===== config.mk =====
export PLATFORM = ihp-sg13g2
export DESIGN_NAME = pwe_pulse_sched
export DESIGN_NICKNAME = d
export VERILOG_FILES = /design/src/rtl/pwe_pulse_sched.sv
export SDC_FILE = /design/constraint.sdc
export NUM_CORES = 1
export LEC_CHECK = 0
export BUFFER_PORTS_ARGS = -buffer_cell sg13g2_buf_2
export CAP_MARGIN = 10
export CORE_MARGIN = 20
export CORE_UTILIZATION = 52
export CTS_CLUSTER_DIAMETER = 150
export DETAILED_ROUTE_END_ITERATION = 8
export PLACE_DENSITY = 0.81
export SLEW_MARGIN = 10
export SYNTH_ARGS = -nofsm -noshare
export SYNTH_HDL_FRONTEND = slang
export SYNTH_SLANG_ARGS = --single-unit

===== constraint.sdc =====
create_clock -name clk -period 2.6 [get_ports clk]
set_input_delay 0.26 -clock clk [delete_from_list [all_inputs] [get_ports clk]]
set_output_delay 0.26 -clock clk [all_outputs]
set_load 0.02 [all_outputs]

===== src/rtl/pwe_pulse_sched.sv =====
// pwe_pulse_sched: round-robin scheduler sharing one pulse-width engine among NREQ requesters.
// All outputs are flops decoded from the FSM state, so they trail the state by one cycle.
module pwe_pulse_sched #(
    parameter int NREQ    = 4,
    parameter int WIDTH_W = 4,
    parameter int GAP_W   = 4
) (
    input  logic                      clk,
    input  logic                      reset,
    input  logic                      enable,
    input  logic [GAP_W-1:0]          gap,
    input  logic [NREQ-1:0]           req,
    input  logic [NREQ*WIDTH_W-1:0]   req_width,
    output logic [NREQ-1:0]           grant,
    output logic                      pulse_out,
    output logic [NREQ-1:0]           done,
    output logic                      busy
);

    // state   | meaning
    // S_IDLE  | waiting for enable and a request; arbitration happens here
    // S_PULSE | engine driving the owner's pulse, width counter running down
    // S_DONE  | one-cycle completion strobe to the owner, pointer advances
    // S_GAP   | enforced idle cycles before the next arbitration
    typedef enum logic [1:0] {
        S_IDLE  = 2'd0,
        S_PULSE = 2'd1,
        S_DONE  = 2'd2,
        S_GAP   = 2'd3
    } state_t;

    localparam int IDX_W = (NREQ > 1) ? $clog2(NREQ) : 1;

    state_t             r_state;
    logic [WIDTH_W-1:0] r_width_cnt;
    logic [GAP_W-1:0]   r_gap_cnt;
    logic [IDX_W-1:0]   r_ptr;
    logic [IDX_W-1:0]   r_owner;
    logic [NREQ-1:0]    r_grant;
    logic [NREQ-1:0]    r_done;
    logic               r_pulse;
    logic               r_busy;

    logic [IDX_W-1:0]   w_pick;
    logic               w_start;
    logic [WIDTH_W-1:0] w_pick_width;
    logic [NREQ-1:0]    w_owner_oh;
    logic [IDX_W-1:0]   w_ptr_next;

    // First set request bit at or above the pointer, wrapping past NREQ-1 back to 0.
    function automatic logic [IDX_W-1:0] f_pick(input logic [NREQ-1:0] req_v,
                                                input logic [IDX_W-1:0] ptr);
        logic [IDX_W-1:0] sel;
        logic             found;
        int               idx;
        sel   = '0;
        found = 1'b0;
        for (int k = 0; k < NREQ; k++) begin
            idx = int'(ptr) + k;
            if (idx >= NREQ) idx = idx - NREQ;
            if (!found && req_v[idx]) begin
                found = 1'b1;
                sel   = IDX_W'(idx);
            end
        end
        return sel;
    endfunction

    assign w_pick       = f_pick(req, r_ptr);
    assign w_start      = enable && (req != '0);
    assign w_pick_width = req_width[int'(w_pick)*WIDTH_W +: WIDTH_W];
    assign w_owner_oh   = NREQ'(1) << r_owner;
    assign w_ptr_next   = (r_owner == IDX_W'(NREQ-1)) ? '0 : r_owner + 1'b1;

    always_ff @(posedge clk or posedge reset) begin
        if (reset) begin
            r_state     <= S_IDLE;
            r_width_cnt <= '0;
            r_gap_cnt   <= '0;
            r_ptr       <= '0;
            r_owner     <= '0;
            r_grant     <= '0;
            r_done      <= '0;
            r_pulse     <= 1'b0;
            r_busy      <= 1'b0;
        end else begin
            r_pulse <= (r_state == S_PULSE);
            r_grant <= (r_state == S_PULSE || r_state == S_DONE) ? w_owner_oh : '0;
            r_done  <= (r_state == S_DONE) ? w_owner_oh : '0;
            r_busy  <= (r_state != S_IDLE);
            case (r_state)
                S_IDLE: begin
                    if (w_start) begin
                        r_owner     <= w_pick;
                        r_width_cnt <= w_pick_width;
                        r_gap_cnt   <= gap;
                        r_state     <= S_PULSE;
                    end
                end
                S_PULSE: begin
                    // Test for zero before decrementing so a maximal code never wraps.
                    if (r_width_cnt == '0) r_state <= S_DONE;
                    else                   r_width_cnt <= r_width_cnt - 1'b1;
                end
                S_DONE: begin
                    r_ptr   <= w_ptr_next;
                    r_state <= (r_gap_cnt != '0) ? S_GAP : S_IDLE;
                end
                S_GAP: begin
                    r_gap_cnt <= r_gap_cnt - 1'b1;
                    if (r_gap_cnt == GAP_W'(1)) r_state <= S_IDLE;
                end
                default: r_state <= S_IDLE;
            endcase
        end
    end

    assign grant     = r_grant;
    assign pulse_out = r_pulse;
    assign done      = r_done;
    assign busy      = r_busy;

endmodule


==> results_dict.tcl, run 1 <==
set metrics [dict create \
    tap_cells 0 \
    nFillCells 232 \
    slew_headroom_pct 84.4 \
    synth_ff_type "dfrbpq_1" \
    reg2reg_depth 5 \
    synth_top_area_share_pct 47.0 \
    vias 1251 \
    r2r_slack_ps 1240 \
    critical_path_class "reg -> reg" \
    cts_resized 0 \
    pwr-share-comb_pct 31.2 \
    cts_buffers 5 \
    dp_hpwl_um 3940 \
    row_count 17 \
    clk_path_buf_depth 2 \
    register_area_um2 1180 \
    ctsHoldBuffers 0 \
    dieArea_um2 12000 \
    yosysMostFrequentCell "dfrbpq_1" \
    synth_seq_cells 24 \
    drt-pass1-iter-count 5 \
    placement.io_buffers 36 \
    swShare_pct 28.2 \
    placed_cells 189 \
    place_area_um2 2780 \
    required_ps 2680 \
    critPathCaptureType "flip-flop" \
    internal_power_w 0.000861 \
    wl_metal4_um 209 \
    drt_iter0_drc 67 \
    power_frac_clock_pct 9.1 \
    powerDensity_nw_per_um2 425 \
    multi_input_area_um2 1170 \
    tns_ps 0 \
    ys_seq_area_share_pct 47.0 \
    cts.reportedPaths.clkPinSlew_ps 70 \
    core_area_um2 4440 \
    drive_gt1_share_pct 25.3 \
    postCtsSetupRepairBufs 0 \
    metal3_usage_pct 8.93 \
    start_kind "flip-flop" \
    rsz0062_at_grt "false" \
    whs_path_depth 3 \
    drc_errors 0 \
    final_area_um2 2820 \
    timing.rr.start "r_ptr[0]$_DFFE_PP0P_" \
    worst-path-max-fanout 8 \
    antennaDiodeCount 0 \
    routedWlPerCell_um 24.9 \
    setup_viol 0 \
    drv_cap 0 \
    cts-htree-levels 2 \
    hold_viol 0 \
    initial_utilization_pct 56.3 \
    root_buffer "buf_2" \
    gr-usage-metal2_pct 14.6 \
    arrival_ps 1450 \
    min_from "gap[2]" \
    fp.dieW_um 109 \
    p_sw_w 0.000337 \
    finish.utilization_pct 63.5 \
    clock.fmax_ghz 0.734 \
    grt_max_degree 9 \
    syn2layout_area_growth_pct 12.8 \
    p_leak_nw 115 \
    timing.rr.end "r_width_cnt[3]$_DFFE_PP0P_" \
    synth_cell_types 35 \
    power_w 0.00120 \
    cts_tree "built" \
    gr-total-overflow 0 \
    finalCritPeriodShare_pct 52.4 \
    drt-metal2-wl_um 2510 \
    ios 37 \
    fp.dieH_um 109 \
    totalWireLength_um 4820 \
    synth_area_per_cell_um2 16.2 \
    critical_path.startpoint "r_ptr[0]$_DFFE_PP0P_" \
    synth_cells 154 \
    drv_fanout 0 \
    yosysWarnings 1 \
    grt_pass1_wl_um 7800 \
    place.gp.congestion 0.595 \
    tightest_slew_ps 391 \
    nets 223 \
    viasPerCell 6.45 \
    layout_min_cycle_time_ps 1360 \
    ant_nets 0 \
    wl_metal3_um 2100 \
    vdd_drop_max_mv 4.45 \
    layoutNonFillerInstCount 194 \
    seqPwrFrac_pct 59.7 \
    clkLatencyLatePin_ps 190 \
    top_usage_layer "Metal2" \
    yosys-top-cells-area "dfrbpq_1, o21ai_1, a21o_1" \
    grt_pass1_vias 1250 \
    synth_top_area_cell "dfrbpq_1" \
    netlist_area_um2 2500 \
    track_usage_pct 5.79 \
    use_metal4_pct 0.397 \
    clock_sinks 24 \
    grt_antenna_before_repair 0 \
    final.setup_skew_ps 4.93 \
    slew_violations 0 \
    synthTopCellsByCount "dfrbpq_1, o21ai_1, nor2_1" \
    status "finished, final reports clean" \
    holdPathEnd "r_gap_cnt[2]$_DFFE_PP0P_" \
    synth_fp_nets 181 \
    hp-class "in -> reg" \
]
metal layers:
metal / vias up / share of wire [%]
Metal2: 564 / 52
Metal1: 645 / -
Metal5: - / 0
Metal4: 0 / 4.3
Metal3: 42 / 43
stage by stage:
step,setup slack (ps),hold WS [ps]
2_1_floorplan,1490,269
3_3_place_gp,1240,300
3_5_place_dp,1170,292
4_1_cts,1240,241
5_1_grt,1110,235
6_report,1240,251
cells by family (layout without fill, tap and decap cells):
| kind of cell | count (synthesis) | count (layout) | synth area share (%) |
|---|---|---|---|
| muxes | 4 | 4 | 3.77 |
| xor gates and xnor gates | 1 | 1 | 0.581 |
| buffers and inverters | 18 | 58 | 6.24 |
| and+or+nand+nor | 67 | 67 | 25.7 |
| AOI/OAI and AO/OA | 40 | 40 | 16.7 |
| DFF | 24 | 24 | 47.0 |
flip-flops by register name, indices dropped and copies added (netlist names):
| name | count |
|---|---|
| r_gap_cnt | 4 |
| r_state | 2 |
| done | 4 |
| r_owner | 2 |
| grant | 4 |
| busy | 1 |
| pulse_out | 1 |
| r_width_cnt | 4 |
| r_ptr | 2 |
critical path: stages (launching register included):
cell and delay, ps:
dfrbpq_1 250, nand2b_1 110, nand4_1 350, nand2_2 170, mux4_1 260, mux2_1 110
final cells by class:
cell class / instances / area share (%)
clock buffers: 5 / 1.61
inverters: 11 / 2.19
multi-input cells: 112 / 41.4
flip-flops and latches: 24 / 41.7
repair buffers: 42 / 13.1
how the worst max path moves through the flow:
stage | to | slack [ps] | cells after the start
2_1_floorplan | r_width_cnt[3]$_DFFE_PP0P_ | 1490 | 6
3_3_place_gp | r_width_cnt[3]$_DFFE_PP0P_ | 1240 | 6
3_5_place_dp | r_width_cnt[3]$_DFFE_PP0P_ | 1170 | 6
4_1_cts | r_width_cnt[3]$_DFFE_PP0P_ | 1240 | 5
5_1_grt | r_width_cnt[3]$_DFFE_PP0P_ | 1110 | 5
6_report | r_width_cnt[3]$_DFFE_PP0P_ | 1240 | 5
layout by cell type (no fill, tap or decap):
| cell | n |
|---|---|
| nor3_2 | 1 |
| a21o_1 | 8 |
| nor4_2 | 1 |
| xnor2_1 | 1 |
| inv_2 | 1 |
| mux2_2 | 1 |
| dfrbpq_1 | 24 |
| mux4_1 | 1 |
| and3_1 | 2 |
| and2_1 | 2 |
| nor4_1 | 1 |
| nor3_1 | 6 |
| a221oi_1 | 3 |
| nand2_2 | 2 |
| or2_1 | 4 |
| nand2_1 | 7 |
| nor2_1 | 13 |
| nand2b_1 | 8 |
| a21oi_1 | 8 |
| nand3_1 | 8 |
| nand3b_1 | 1 |
| o21ai_1 | 16 |
| nor2b_2 | 2 |
| mux2_1 | 2 |
| nor2b_1 | 2 |
| or3_1 | 2 |
| nand4_1 | 2 |
| inv_1 | 10 |
| buf_1 | 6 |
| and4_1 | 2 |
| a22oi_1 | 5 |
| or4_1 | 1 |
| buf_2 | 41 |
power by group through the flow:
stage | logic, W | registers, W | clock network, W
3_5_place_dp | 0.000370 | 0.000725 | 0
3_3_place_gp | 0.000353 | 0.000719 | 0
4_1_cts | 0.000373 | 0.000716 | 0.000112
6_report | 0.000374 | 0.000715 | 0.000108
2_1_floorplan | 0.000302 | 0.000711 | 0
5_1_grt | 0.000418 | 0.000728 | 0.000124
Power figures use the tool's default switching activity.
==> run 2: changes to the inputs <==
CORE_UTILIZATION = 48   (was 52)
PLACE_DENSITY = 0.78   (was 0.81)
clock period = 1.2 ns   (was 2.6 ns; I/O delays follow)
==> run 2 against run 1 <==
  * Global-route usage fell by 0.10 points
  * Largest power group unchanged
  * Flip-flop and latch count did not move
  * Wire length rose by 3.7%
==> results_dict.tcl, run 2 (synthesis results as in run 1) <==
set metrics [dict create \
    status "finished, final reports clean" \
    layout_common_cells "buf_2, dfrbpq_1, o21ai_1, nor2_1, buf_1" \
    crit_family "compound AO/OA/AOI/OAI gates" \
    root_buffer "buf_4" \
    drive_gt1_share_pct 24.4 \
    fp.dieW_um 112 \
    worst-path-max-fanout 7 \
    place.gp.congestion 0.604 \
    tap_cells 0 \
    cts-htree-levels 2 \
    multi_input_area_um2 1170 \
    hp-class "in -> reg" \
    power_w 0.00271 \
    drt-pass1-iter-count 4 \
    holdPathEnd "r_gap_cnt[2]$_DFFE_PP0P_" \
    syn2layout_area_growth_pct 16.0 \
    fp.dieH_um 112 \
    grt_max_degree 9 \
    core_area_um2 4900 \
    cts_resized 0 \
    placement.io_buffers 36 \
    final_common_cell "buf_2" \
    grt_pass1_vias 1236 \
    ant_nets 0 \
    drt_iter0_drc 60 \
    track_usage_pct 5.69 \
    initial_utilization_pct 51.0 \
    clkLatencyLatePin_ps 190 \
    pwr-share-comb_pct 30.7 \
    finalCritPeriodShare_pct 92.7 \
    dieArea_um2 12600 \
    cts_buffers 5 \
    grt_pass1_wl_um 7780 \
    ios 37 \
    reg2reg_depth 6 \
    layoutNonFillerInstCount 201 \
    path_cells "nand2b_1, nand4_1, buf_1, a21o_1, o21ai_1, a221oi_1" \
    required_ps 1260 \
    critical_path_class "reg -> reg" \
    arrival_ps 1170 \
    worst-path-buf-inv 1 \
    register_area_um2 1180 \
    routedWlPerCell_um 24.9 \
    r2r_slack_ps 90 \
    tns_ps 0 \
    totalWireLength_um 5000 \
    grt_antenna_before_repair 0 \
    swShare_pct 27.9 \
    slew_violations 0 \
    gr-total-overflow 0 \
    start_kind "flip-flop" \
    cp_slowest_cell "dfrbpq_1" \
    final.setup_skew_ps 6.07 \
    slew_headroom_pct 88.1 \
    vdd_drop_max_mv 7.81 \
    timing.rr.end "r_width_cnt[2]$_DFFE_PP0P_" \
    antennaDiodeCount 0 \
    cts_tree "built" \
    dp_hpwl_um 4090 \
    layout_min_cycle_time_ps 1110 \
    whs_path_depth 3 \
    nets 230 \
    viasPerCell 6.33 \
    path_depth 6 \
    vias 1273 \
    drc_errors 0 \
    critPathCaptureType "flip-flop" \
    drv_cap 0 \
    clock.fmax_ghz 0.899 \
    seqPwrFrac_pct 57.6 \
    p_sw_w 0.000757 \
    power_frac_clock_pct 11.8 \
    slowest_delay_ps 230 \
    p_leak_nw 137 \
    tightest_slew_ps 297 \
    drv_fanout 0 \
    rsz0062_at_grt "false" \
    clock_sinks 24 \
    min_from "gap[2]" \
    placed_cells 194 \
    row_count 18 \
    clk_path_buf_depth 2 \
    nFillCells 285 \
    internal_power_w 0.00195 \
    hold_viol 0 \
    timing.rr.start "r_ptr[0]$_DFFE_PP0P_" \
    cts.reportedPaths.clkPinSlew_ps 50 \
    setup_viol 0 \
    powerDensity_nw_per_um2 934 \
]
[run 2: changes by cell type in the layout (fill, tap and decap cells not counted), sizes merged]
cell | previous run | this run
buf | 47 | 54
[run 2: power groups by stage]
stage | logic, W | registers (W) | clock network (W)
2_1_floorplan | 0.000654 | 0.00154 | 0
3_3_place_gp | 0.000791 | 0.00156 | 0
3_5_place_dp | 0.000810 | 0.00158 | 0
4_1_cts | 0.000822 | 0.00156 | 0.000328
5_1_grt | 0.000921 | 0.00158 | 0.000355
6_report | 0.000831 | 0.00156 | 0.000319
[run 2: repair_timing]
| action | in CTS | in global routing |
|---|---|---|
| setup endpoints to repair | 0 | 1 |
| hold buffers | 0 | 0 |
| setup buffers | 0 | 2 |
[run 2: tightest hold or removal path, stage by stage]
cell and delay (ps):
buf_2 60, nor2_1 60, a221oi_1 40
[run 2: cell type report]
class / count / area share (%)
inverter: 11 / 2.13
multi-input combinational: 112 / 40.3
timing repair buffer: 49 / 14.5
clock buffer: 5 / 2.50
sequential: 24 / 40.6
[run 2: layer usage]
metal,wire (um),GRT usage (%),up-vias
Metal4,174,0,0
Metal5,0,0,-
Metal1,-,-,658
Metal2,2530,14.4,572
Metal3,2300,9.01,43
[run 2: worst max path at each step]
stage | to | slack [ps] | startpoint
after floorplan | r_width_cnt[3]$_DFFE_PP0P_ | 150 | r_ptr[0]$_DFFE_PP0P_
after global placement | r_width_cnt[2]$_DFFE_PP0P_ | 150 | req[2]
after detailed placement | r_width_cnt[2]$_DFFE_PP0P_ | 90 | req[0]
after CTS | r_width_cnt[1]$_DFFE_PP0P_ | 100 | r_ptr[1]$_DFFE_PP0P_
after global routing | r_width_cnt[2]$_DFFE_PP0P_ | 20 | r_ptr[0]$_DFFE_PP0P_
final | r_width_cnt[2]$_DFFE_PP0P_ | 90 | r_ptr[0]$_DFFE_PP0P_
[run 2: through the flow]
stage	hold WS, ps	cell area, um^2	utilization [%]	worst slack, ps
floorplan	239	2500	-	148
global placement	298	2810	57.4	146
detailed placement	293	2810	57.4	86.8
CTS	121	2880	58.9	95.6
global route	128	2900	59.2	19.9
finish	125	2900	59.2	87.7
==> run 3: changes to the inputs <==
--- a/config.mk
+++ b/config.mk
@@ -9,3 +9,2 @@
 export CAP_MARGIN = 10
-export CORE_MARGIN = 20
 export CORE_UTILIZATION = 48
==> constraint.sdc (replaced) <==
create_clock -name clk -period 1.2 [get_ports clk]
set_input_delay 0.06 -clock clk [delete_from_list [all_inputs] [get_ports clk]]
set_output_delay 0.06 -clock clk [all_outputs]
set_load 0.02 [all_outputs]
==> run 3 against run 2 <==
  * Count of clock-buffer cells in the layout unchanged
  * Maximum frequency up 1.8%
  * Register-to-register slack better by 20 ps
  * Clock skew down 1.3 ps
  * First-iteration DRC count up 70%
  * Sequential power about the same
  * Global-route usage up 0.78 points
  * Combinational power about the same
  * Worst hold slack worse by 52 ps
  * Die area down 8.7%
  * Clock power down 3%
  * Non-clock buffer count down 2
  * Critical path type unchanged
  * Largest cell class unchanged
  * Largest power group unchanged
==> results_dict.tcl, run 3 (synthesis results as in run 1) <==
set metrics [dict create \
    worst-path-buf-inv 0 \
    core_area_um2 4870 \
    gr-total-overflow 0 \
    dieArea_um2 11500 \
    drv_fanout 0 \
    slowest_delay_ps 250 \
    path_cells "nand2b_1, nand4_1, nand2_2, mux4_1, mux2_1" \
    power_frac_clock_pct 11.5 \
    drive_gt1_share_pct 25.1 \
    vdd_drop_max_mv 5.53 \
    ios 37 \
    tightest_slew_ps 271 \
    p_leak_nw 136 \
    drc_errors 0 \
    min_from "gap[3]" \
    critical_path_class "reg -> reg" \
    swShare_pct 27.9 \
    finalCritPeriodShare_pct 91.0 \
    final_common_cell "buf_2" \
    place.gp.congestion 0.570 \
    totalWireLength_um 5060 \
    grt_pass1_vias 1259 \
    ant_nets 0 \
    routedWlPerCell_um 25.4 \
    hp-class "in -> reg" \
    postCtsSetupRepairBufs 0 \
    grt_antenna_before_repair 0 \
    worst-path-max-fanout 5 \
    clock_sinks 24 \
    powerDensity_nw_per_um2 937 \
    dp_hpwl_um 4180 \
    nets 228 \
    pwr-share-comb_pct 30.8 \
    slew_headroom_pct 89.2 \
    p_sw_w 0.000754 \
    tap_cells 0 \
    required_ps 1270 \
    drt-pass1-iter-count 4 \
    final_area_um2 2890 \
    rsz0062_at_grt "false" \
    row_count 18 \
    tns_ps 0 \
    layout_common_cells "buf_2, dfrbpq_1, o21ai_1, nor2_1" \
    internal_power_w 0.00195 \
    root_buffer "buf_4" \
    timing.rr.start "r_ptr[0]$_DFFE_PP0P_" \
    viasPerCell 6.37 \
    slew_violations 0 \
    grt_max_degree 9 \
    vias 1268 \
    cts_tree "built" \
    critPathCaptureType "flip-flop" \
    clock.fmax_ghz 0.915 \
    cts-htree-levels 2 \
    crit_family "simple AND/OR/NAND/NOR gates" \
    critical_path.startpoint "r_ptr[0]$_DFFE_PP0P_" \
    start_kind "flip-flop" \
    power_w 0.00270 \
    antennaDiodeCount 0 \
    initial_utilization_pct 51.4 \
    place_area_um2 2810 \
    status "finished, final reports clean" \
    final.setup_skew_ps 4.79 \
    placement.io_buffers 36 \
    clk_path_buf_depth 2 \
    drt_iter0_drc 102 \
    cts_buffers 5 \
    fp.dieH_um 107 \
    cts.reportedPaths.clkPinSlew_ps 40 \
    cp_slowest_cell "mux4_1" \
    layout_min_cycle_time_ps 1090 \
    arrival_ps 1170 \
    drv_cap 0 \
    fp.dieW_um 107 \
    clkLatencyLatePin_ps 190 \
    seqPwrFrac_pct 57.7 \
    syn2layout_area_growth_pct 15.5 \
    grt_pass1_wl_um 7980 \
    track_usage_pct 6.47 \
    hold_viol 0 \
    setup_viol 0 \
]
## run 3: cell types whose count changed in the layout (fill, tap and decap cells not counted)
| cell | before | now |
|---|---|---|
| buf_1 | 13 | 10 |
| buf_2 | 36 | 37 |
## run 3: final timing paths
path	end	cells after the start	slack, ps
setup / recovery	r_width_cnt[3]$_DFFE_PP0P_	5	110
hold / removal	r_gap_cnt[3]$_DFFE_PP0P_	3	70
setup reg to reg	r_width_cnt[3]$_DFFE_PP0P_	5	110
hold reg to reg	r_gap_cnt[3]$_DFFE_PP0P_	1	310
max in group asynchronous	done[2]$_DFF_PP0_	3	750
min in group asynchronous	r_state[0]$_DFFE_PP0P_	2	150
## run 3: worst reg2reg max path, delay by kind of cell, from the launching register on
kind / cells / stage delay (ps)
and+or+nand+nor: 3 / 380
muxes: 2 / 370
DFF: 1 / 240
## run 3: per-layer routing
layer | global-route usage (%) | vias to the layer above | wire [um] | part of all wire [%]
Metal5 | 0 | - | 12 | 0.24
Metal4 | 0 | 2 | 184 | 3.6
Metal3 | 10.1 | 39 | 2190 | 43
Metal2 | 16.6 | 573 | 2670 | 53
Metal1 | - | 654 | - | -
## run 3: cell type report
cell class	count	area, um^2
fill	280	1980
sequential	24	1180
multi-input combinational	112	1170
timing repair buffer	47	408
clock buffer	5	72.6
inverter	11	61.7
## run 3: repair_timing
item / in CTS / in global routing
gates resized for setup: 0 / 1
hold buffers: 0 / 0
endpoints found under the hold margin: 0 / 0
endpoints found under the setup margin: 0 / 3
## run 3: power groups by stage
| stage | sequential (W) | clock (W) | combinational, W |
|---|---|---|---|
| 2_1_floorplan | 0.00154 | 0 | 0.000654 |
| 3_3_place_gp | 0.00156 | 0 | 0.000789 |
| 3_5_place_dp | 0.00157 | 0 | 0.000822 |
| 4_1_cts | 0.00156 | 0.000321 | 0.000828 |
| 5_1_grt | 0.00159 | 0.000359 | 0.000914 |
| 6_report | 0.00156 | 0.000311 | 0.000834 |
## run 3: stage by stage
stage               setup WS, ps  hold slack [ps]  util, %  std cells
floorplan                    148              179        -        154
global placement             134              257     57.8        194
detailed placement          99.0              257     57.8        194
CTS                         92.4             67.8     59.3        199
global route                16.2             68.4     59.3        199
finish                       108             72.5     59.3        199
